===== src/rtl/ntt_pkg.sv =====
// ntt_pkg: shared constants, FSM state encoding and the coefficient-to-bank
// mapping for the NTT bank loader.
//   N      : transform length (512)
//   NBANK  : number of coefficient banks (4)
//   AW     : bank address width (N/4 words per bank)
//   DATA_W : coefficient width
//   IDX_W  : index counter width; one bit wider than log2(N) so the terminal
//            count N itself can be represented and detected.
package ntt_pkg;

  localparam int N      = 512;
  localparam int NBANK  = 4;
  localparam int AW     = 7;
  localparam int DATA_W = 14;
  localparam int IDX_W  = 10;

  typedef enum logic [1:0] {
    IDLE,
    LOAD,
    UNLOAD,
    FLUSH
  } state_t;

  // Conflict-free bank rotation: sum of the 2-bit digits of the index (plus
  // the top bit) modulo 4. The 2-bit return width performs the modulo.
  function automatic logic [1:0] bank_of(input logic [8:0] i);
    return i[1:0] + i[3:2] + i[5:4] + i[7:6] + {1'b0, i[8]};
  endfunction

  // Word address inside the selected bank.
  function automatic logic [AW-1:0] addr_of(input logic [8:0] i);
    return i[8:2];
  endfunction

endpackage


===== src/rtl/ntt_bank_loader_if.sv =====
// ntt_bank_loader_if: input stream, output stream and the four-bank
// coefficient memory port of the loader.
//   in_data/in_valid/in_ready    : coefficient input stream (LOAD)
//   out_data/out_valid/out_ready : coefficient output stream (UNLOAD)
//   bank_we/addr/wdata/rdata     : per-bank memory port; bank b uses slice
//                                  [b*AW +: AW] / [b*DATA_W +: DATA_W];
//                                  bank_rdata is valid one cycle after addr.
// master = the loader, slave = the surrounding system (streams + banks).
interface ntt_bank_loader_if;
  import ntt_pkg::*;

  logic [DATA_W-1:0]       in_data;
  logic                    in_valid;
  logic                    in_ready;
  logic [DATA_W-1:0]       out_data;
  logic                    out_valid;
  logic                    out_ready;
  logic [NBANK-1:0]        bank_we;
  logic [NBANK*AW-1:0]     bank_addr;
  logic [NBANK*DATA_W-1:0] bank_wdata;
  logic [NBANK*DATA_W-1:0] bank_rdata;

  modport master (
    input  in_data, in_valid, out_ready, bank_rdata,
    output in_ready, out_data, out_valid, bank_we, bank_addr, bank_wdata
  );

  modport slave (
    output in_data, in_valid, out_ready, bank_rdata,
    input  in_ready, out_data, out_valid, bank_we, bank_addr, bank_wdata
  );

endinterface


===== src/rtl/skid_fifo2.sv =====
// skid_fifo2: 2-entry FIFO absorbing the one-cycle bank read latency so the
// output stream can stall without losing returning read data.
//   clk, rst : clock, synchronous active-high reset
//   push/din : write din at the tail (caller never pushes when full unless
//              popping in the same cycle)
//   pop      : drop the head (caller only pops when count != 0)
//   count    : number of stored words (0..2)
//   head     : oldest stored word
module skid_fifo2 #(
  parameter int W = 14
) (
  input  logic         clk,
  input  logic         rst,
  input  logic         push,
  input  logic         pop,
  input  logic [W-1:0] din,
  output logic [1:0]   count,
  output logic [W-1:0] head
);

  logic [W-1:0] mem [2];
  logic         wr_ptr;
  logic         rd_ptr;

  // NOTE: sequential state uses non-blocking (<=) assignments so every
  // register samples the pre-edge value of its inputs, independent of
  // statement order.
  always_ff @(posedge clk) begin
    if (rst) begin
      // NOTE: the two storage words are reset as well, because head drives
      // out_data directly and must read 0 after reset; a deep RAM would not
      // be reset this way.
      mem[0] <= '0;
      mem[1] <= '0;
      wr_ptr <= 1'b0;
      rd_ptr <= 1'b0;
      count  <= 2'd0;
    end else begin
      if (push) begin
        mem[wr_ptr] <= din;
        wr_ptr      <= ~wr_ptr;
      end
      if (pop) begin
        rd_ptr <= ~rd_ptr;
      end
      // Simultaneous push and pop leave the count unchanged.
      case ({push, pop})
        2'b10:   count <= count + 2'd1;
        2'b01:   count <= count - 2'd1;
        default: count <= count;
      endcase
    end
  end

  assign head = mem[rd_ptr];

endmodule


===== src/rtl/ntt_bank_loader.sv =====
// ntt_bank_loader: streams 512 natural-order coefficients into the four NTT
// coefficient banks (LOAD) and streams them back out in natural order with
// backpressure (UNLOAD).
//   clk, rst : clock, synchronous active-high reset
//   start    : one-cycle request, sampled only in IDLE
//   mode     : sampled with start; 0 = LOAD, 1 = UNLOAD
//   busy     : high in every state except IDLE
//   done     : one-cycle pulse after a load or unload completes
//   bus      : streams and bank port (see ntt_bank_loader_if)
module ntt_bank_loader
  import ntt_pkg::*;
(
  input  logic              clk,
  input  logic              rst,
  input  logic              start,
  input  logic              mode,
  output logic              busy,
  output logic              done,
  ntt_bank_loader_if.master bus
);

  localparam logic [IDX_W-1:0] LAST_IDX = IDX_W'(N - 1);
  localparam logic [IDX_W-1:0] END_IDX  = IDX_W'(N);

  state_t                  state;
  state_t                  state_nxt;
  logic                    done_nxt;
  logic [IDX_W-1:0]        idx;
  logic [1:0]              cur_bank;
  logic [AW-1:0]           cur_addr;
  logic                    in_hs;
  logic                    pop;
  logic                    rd_issue;
  logic [2:0]              occupancy;
  logic                    in_flight;
  logic [1:0]              rd_bank_q;
  logic [1:0]              fifo_count;
  logic [DATA_W-1:0]       fifo_head;
  logic [DATA_W-1:0]       rd_word;
  logic [NBANK-1:0]        we_q;
  logic [NBANK*AW-1:0]     waddr_q;
  logic [NBANK*AW-1:0]     raddr;
  logic [NBANK*DATA_W-1:0] wdata_q;

  assign cur_bank = bank_of(idx[IDX_W-2:0]);
  assign cur_addr = addr_of(idx[IDX_W-2:0]);

  // Input is accepted only while LOAD still has indices left; once idx hits
  // N the final write is draining and in_ready must already be low.
  assign bus.in_ready = (state == LOAD) && !idx[IDX_W-1];
  assign in_hs        = bus.in_ready && bus.in_valid;

  assign bus.out_valid = (fifo_count != 2'd0);
  assign bus.out_data  = fifo_head;
  assign pop           = bus.out_valid && bus.out_ready;

  // A read may issue when the words already owed to the FIFO (queued plus
  // in flight), net of this cycle's pop, leave room for one more. Counting
  // the pop keeps throughput at one word per cycle with out_ready high; the
  // price is a combinational path from out_ready to bank_addr.
  assign occupancy = {1'b0, fifo_count} + {2'b00, in_flight} - {2'b00, pop};
  assign rd_issue  = (state == UNLOAD) && (occupancy < 3'd2);

  // FSM next state.
  always_comb begin
    // NOTE: every signal written here gets a default first, so no path
    // through the case can leave it unassigned and infer a latch.
    state_nxt = state;
    done_nxt  = 1'b0;
    case (state)
      IDLE: begin
        if (start) begin
          state_nxt = mode ? UNLOAD : LOAD;
        end
      end
      LOAD: begin
        // idx reaches N in the cycle the write of index N-1 is on the banks.
        if (idx == END_IDX) begin
          state_nxt = IDLE;
          done_nxt  = 1'b1;
        end
      end
      UNLOAD: begin
        if (rd_issue && (idx == LAST_IDX)) begin
          state_nxt = FLUSH;
        end
      end
      FLUSH: begin
        // Last word: nothing in flight, one word left, and it leaves now.
        if (!in_flight && (fifo_count == 2'd1) && pop) begin
          state_nxt = IDLE;
          done_nxt  = 1'b1;
        end
      end
      default: state_nxt = IDLE;
    endcase
  end

  // FSM state, index counter and read-tracking registers.
  always_ff @(posedge clk) begin
    if (rst) begin
      state     <= IDLE;
      done      <= 1'b0;
      idx       <= '0;
      in_flight <= 1'b0;
      rd_bank_q <= 2'd0;
    end else begin
      state     <= state_nxt;
      done      <= done_nxt;
      in_flight <= rd_issue;
      rd_bank_q <= cur_bank;
      if (state == IDLE) begin
        idx <= '0;
      end else if (in_hs || rd_issue) begin
        idx <= idx + IDX_W'(1);
      end
    end
  end

  // Write port: registered one cycle after the input handshake, and
  // all-zero in every other cycle.
  always_ff @(posedge clk) begin
    if (rst) begin
      we_q    <= '0;
      waddr_q <= '0;
      wdata_q <= '0;
    end else begin
      we_q    <= '0;
      waddr_q <= '0;
      wdata_q <= '0;
      if (in_hs) begin
        we_q[cur_bank]                     <= 1'b1;
        waddr_q[cur_bank*AW +: AW]         <= cur_addr;
        wdata_q[cur_bank*DATA_W +: DATA_W] <= bus.in_data;
      end
    end
  end

  // Read address is presented combinationally on the selected bank only.
  always_comb begin
    raddr = '0;
    if (rd_issue) begin
      raddr[cur_bank*AW +: AW] = cur_addr;
    end
  end

  // Reads and writes never overlap (UNLOAD vs LOAD), so OR-ing is a mux.
  assign bus.bank_we    = we_q;
  assign bus.bank_addr  = waddr_q | raddr;
  assign bus.bank_wdata = wdata_q;

  assign rd_word = bus.bank_rdata[rd_bank_q*DATA_W +: DATA_W];

  skid_fifo2 #(
    .W (DATA_W)
  ) u_fifo (
    .clk   (clk),
    .rst   (rst),
    .push  (in_flight),
    .pop   (pop),
    .din   (rd_word),
    .count (fifo_count),
    .head  (fifo_head)
  );

  assign busy = (state != IDLE);

endmodule


===== src/flat_wrapper.sv =====
// flat-port wrapper written by rule: the top's interface ports become plain ports
module ntt_bank_loader_flat import ntt_pkg::*;
  (clk, rst, start, mode, busy, done, bus_in_data, bus_in_valid, bus_out_ready, bus_bank_rdata, bus_in_ready, bus_out_data, bus_out_valid, bus_bank_we, bus_bank_addr, bus_bank_wdata);
  ntt_bank_loader_if bus_i ();
  input  logic clk;
  input  logic rst;
  input  logic start;
  input  logic mode;
  output logic busy;
  output logic done;
  input wire logic [$bits(bus_i.in_data)-1:0] bus_in_data;
  input wire logic [$bits(bus_i.in_valid)-1:0] bus_in_valid;
  input wire logic [$bits(bus_i.out_ready)-1:0] bus_out_ready;
  input wire logic [$bits(bus_i.bank_rdata)-1:0] bus_bank_rdata;
  output wire logic [$bits(bus_i.in_ready)-1:0] bus_in_ready;
  output wire logic [$bits(bus_i.out_data)-1:0] bus_out_data;
  output wire logic [$bits(bus_i.out_valid)-1:0] bus_out_valid;
  output wire logic [$bits(bus_i.bank_we)-1:0] bus_bank_we;
  output wire logic [$bits(bus_i.bank_addr)-1:0] bus_bank_addr;
  output wire logic [$bits(bus_i.bank_wdata)-1:0] bus_bank_wdata;
  assign bus_i.in_data = bus_in_data;
  assign bus_i.in_valid = bus_in_valid;
  assign bus_i.out_ready = bus_out_ready;
  assign bus_i.bank_rdata = bus_bank_rdata;
  assign bus_in_ready = bus_i.in_ready;
  assign bus_out_data = bus_i.out_data;
  assign bus_out_valid = bus_i.out_valid;
  assign bus_bank_we = bus_i.bank_we;
  assign bus_bank_addr = bus_i.bank_addr;
  assign bus_bank_wdata = bus_i.bank_wdata;
  ntt_bank_loader u_core (.clk(clk), .rst(rst), .start(start), .mode(mode), .busy(busy), .done(done), .bus(bus_i));
endmodule

===== config.mk =====
export PLATFORM = ihp-sg13g2
export DESIGN_NAME = ntt_bank_loader_flat
export DESIGN_NICKNAME = d
export VERILOG_FILES = /design/src/rtl/ntt_pkg.sv /design/src/rtl/ntt_bank_loader_if.sv /design/src/rtl/skid_fifo2.sv /design/src/rtl/ntt_bank_loader.sv /design/src/flat_wrapper.sv
export SDC_FILE = /design/constraint.sdc
export NUM_CORES = 1
export LEC_CHECK = 0
export CAP_MARGIN = 20
export CORE_MARGIN = 30
export CORE_UTILIZATION = 57
export CTS_BUF_LIST = sg13g2_buf_4 sg13g2_buf_8
export DETAILED_ROUTE_END_ITERATION = 10
export DONT_BUFFER_PORTS = 1
export GPL_ROUTABILITY_DRIVEN = 0
export GPL_TIMING_DRIVEN = 0
export PLACE_DENSITY = 0.85
export SETUP_SLACK_MARGIN = 0.5
export SLEW_MARGIN = 20
export SYNTH_ARGS = -nofsm -noshare
export SYNTH_HDL_FRONTEND = slang
export SYNTH_SLANG_ARGS = --single-unit

===== constraint.sdc =====
create_clock -name clk -period 1.5 [get_ports clk]
set_input_delay 0 -clock clk [delete_from_list [all_inputs] [get_ports clk]]
set_output_delay 0 -clock clk [all_outputs]
set_load 0.02 [all_outputs]

==> metrics.json <==
{
  "status": "finished, violations left",
  "failed_checks": "max-fanout violations, negative setup slack",
  "number_of_cells_in_the_finished_layout_apart_from_fillers": 1025,
  "synth_cell_type_count": 32,
  "cts-htree-levels": 5,
  "pwr-share-clk": 0.408,
  "seq_power_share": 0.542,
  "tap_cells": 0,
  "synth_comb_area_leader": "simple AND/OR/NAND/NOR gates",
  "final-hold-violation-count": 0,
  "area_delta_synth_final_pct": 50.5,
  "nets": 1094,
  "avgRoutedWirePerCell_um": 46.5,
  "data_required_time_of_the_worst_path_ns": 1.67,
  "final_layout_size_suffix_gt1_frac": 0.310,
  "placed_area_um2": 14000,
  "hold_path_end": "u_core.u_fifo.mem[1][4]",
  "worst_slew_margin_rel": 0.852,
  "switchingPower_mw": 1.65,
  "postRouteWirelength_um": 47600,
  "synth-xor-area-share": 0.0201,
  "globalRouteOverflowTotal": 0,
  "power_switching_share": 0.178,
  "clock_tree.buffer_depth": 3,
  "grt_antenna_before_repair": 0,
  "fp.coreArea_um2": 21000,
  "timing.final.max_slew_violations": 0,
  "synth_compound_area_frac": 0.0832,
  "skew_ns": 0.0191,
  "synth.cells.most_frequent": "sg13g2_dfrbpq_1, sg13g2_a21oi_1, sg13g2_nand2_1",
  "reg2reg_from": "u_core.idx[7]",
  "postSynthRegisterBits": 137,
  "final_cell_area_um2": 18400,
  "netlist.area_leader.share": 0.547,
  "cts_tree": "built",
  "grt_setup_unrepaired": "yes",
  "power-per-cell-area_nw_per_um2": 501,
  "final_antenna_net_count": 0,
  "power.leakage_nw": 381,
  "grt_start_max_net_pins": 17,
  "max-cap-violations": 0,
  "finalPower_mw": 9.24,
  "io_buffers": 0,
  "floorplan.rows": 38,
  "tightestPinTransition_ns": 0.370,
  "drtIter0Drc": 934,
  "clk-insertion-delay-late_ns": 0.31,
  "fp.dieW_um": 207,
  "yosys-top-cells-area": "sg13g2_dfrbpq_1, sg13g2_mux2_1, sg13g2_a21oi_1, sg13g2_mux4_1, sg13g2_nand2_1",
  "drt_pass1_iterations": 4,
  "synthesized_area_fraction_occupied_by_and_or_nand_nor_cells": 0.170,
  "whs_path_depth": 2,
  "setup_violations": 118,
  "ff2ff_path_depth": 16,
  "grt_first_pass_wirelength_um": 57400,
  "synthesis.area_per_instance_um2": 18.6,
  "dp_wirelength_um": 24200,
  "synth.mux.area_fraction": 0.107,
  "crit_type": "reg -> reg",
  "vias_per_inst": 7.25,
  "ctsRootBufferMaster": "sg13g2_buf_8",
  "cp.arrival_ns": 2.21,
  "drt_drc_violations_left": 0,
  "critical_path.endpoint_type": "register",
  "place.detailed.instances": 838,
  "critical_path_peak_fanout": 8,
  "fp.dieArea_um2": 42700,
  "grt_use_total": 0.125,
  "ys.flop_type": "sg13g2_dfrbpq_1",
  "min_from": "bus_bank_rdata[18]",
  "tritoncts.num_buffers": 49,
  "synthesis.yosys.warnings": 1,
  "setup_slack_ns": -0.536,
  "yosys.cell_count.top_type": "sg13g2_dfrbpq_1",
  "synth_area_leader_cell": "sg13g2_dfrbpq_1",
  "vias_in_the_first_global_route": 6523,
  "fp.dieH_um": 207,
  "pre_cts_ws_ns": -0.529,
  "hold_path.class": "in -> reg",
  "syn_area_um2": 12300,
  "max_fanout_violation_count": 1,
  "clk_transition_reported_paths_ns": 0.03,
  "io_pins": 182,
  "ys_seq_area_frac": 0.547,
  "flop_to_flop_setup_slack_ns": -0.54,
  "numClockSinks": 137,
  "vias": 7430,
  "min_period_over_period": 1.36,
  "pwr-share-comb": 0.051,
  "fmax_mhz": 491,
  "intPower_mw": 7.59,
  "hold-worst-slack_ns": 0.0227,
  "ir_worst_vdd_v": 0.00492,
  "critical_path_start_type": "register",
  "antenna_cells": 0,
  "period_minus_slack_ns": 2.04,
  "crit-reg2reg-capture": "u_core.waddr_q[24]",
  "floorplan.initialDensity": 0.583,
  "syn_inst": 660
}
critical path, cell delays in order, from the launching register on:
cell and delay [ns]:
sg13g2_dfrbpq_1 0.19, sg13g2_buf_8 0.08, sg13g2_xor2_1 0.17, sg13g2_buf_1 0.13
sg13g2_xor2_1 0.17, sg13g2_buf_2 0.13, sg13g2_xnor2_1 0.16, sg13g2_buf_2 0.13
sg13g2_buf_8 0.08, sg13g2_buf_16 0.07, sg13g2_buf_1 0.08, sg13g2_buf_1 0.09
sg13g2_buf_2 0.09, sg13g2_nand2_2 0.08, sg13g2_buf_8 0.11, sg13g2_buf_16 0.08
sg13g2_a21oi_2 0.07
power groups by stage:
stage | logic (mW) | registers (mW) | clock network (mW)
after global routing | 0.490 | 5.00 | 3.91
final | 0.470 | 5.00 | 3.77
after detailed placement | 0.262 | 5.04 | 0
after global placement | 0.243 | 5.04 | 0
after floorplan | 0.203 | 5.04 | 0
after CTS | 0.360 | 5.00 | 3.63
cell families after synthesis:
group	count (synthesis)
compound gates	109
other cells	1
buf+inv	103
xor+xnor	17
mux	57
simple gates	236
flops	137
area by class of cell:
| type | count | area (µm²) |
|---|---|---|
| Timing Repair Buffer | 171 | 2780 |
| Inverter | 40 | 241 |
| Multi-Input combinational cell | 419 | 5330 |
| Clock buffer | 49 | 1160 |
| Buffer | 63 | 1180 |
| Clock inverter | 9 | 49.0 |
| Fill cell | 487 | 2580 |
| Tie cell | 137 | 994 |
| Sequential cell | 137 | 6720 |
worst max path at each step:
stage,startpoint,endpoint,slack [ns],cells past startpoint
finish,u_core.idx[7],u_core.waddr_q[24],-0.54,16
global placement,u_core.idx[3],u_core.waddr_q[8],-0.04,8
CTS,u_core.idx[7],bus_bank_addr[0],-0.21,9
floorplan,u_core.idx[7],u_core.bus.bank_wdata[11],0.09,9
detailed placement,u_core.idx[3],u_core.waddr_q[8],-0.53,10
global route,u_core.idx[7],u_core.bus.bank_wdata[44],-0.55,16
sequential cells by signal (all words and copies together) (netlist names), named ones only:
signal and flops:
u_core.u_fifo.mem 28, u_core.rd_bank_q 2, u_core.idx 10, u_core.bus.bank_we 4, u_core.bus.bank_wdata 56, u_core.in_flight 1
u_core.done 1, u_core.waddr_q 28, u_core.state 2, u_core.u_fifo.wr_ptr 1, u_core.u_fifo.count 2, u_core.u_fifo.rd_ptr 1
cells in the final DEF (no fill, tap or decap), types with 17 or more instances in the layout:
cell / instances
sg13g2_tiehi: 137
sg13g2_dfrbpq_1: 131
sg13g2_buf_8: 105
sg13g2_buf_1: 84
sg13g2_nand2_1: 49
sg13g2_inv_1: 46
sg13g2_a21oi_2: 45
sg13g2_buf_2: 38
sg13g2_mux2_1: 35
sg13g2_o21ai_1: 31
sg13g2_nor2_2: 30
sg13g2_buf_16: 27
sg13g2_nor3_2: 24
sg13g2_a21oi_1: 23
sg13g2_nor2b_1: 22
sg13g2_nor2_1: 21
sg13g2_dlygate4sd3_1: 21
sg13g2_nand4_1: 17
metrics by stage:
step,util,setup TNS (ns)
floorplan,-,0
global placement,0.650,-0.888
detailed placement,0.664,-31.68
CTS,0.823,-8.22
global route,0.877,-44.52
finish,0.877,-41.60
timing repair:
action,4_1_cts,5_1_grt
hold buffers,19,2
endpoints found under the hold margin,61,2
setup buffers,62,46
pin swaps,55,65
endpoints found under the setup margin,160,166
resized for setup,223,97
per-layer routing:
metal / global-route usage / wire [µm] / vias up
Metal1: - / - / 2958
Metal2: 0.334 / 22000 / 3646
Metal3: 0.167 / 17400 / 800
Metal4: 0.0209 / 8130 / 26
Metal5: 0 / 115 / -
No activity file was read; power rests on OpenSTA's default activity.
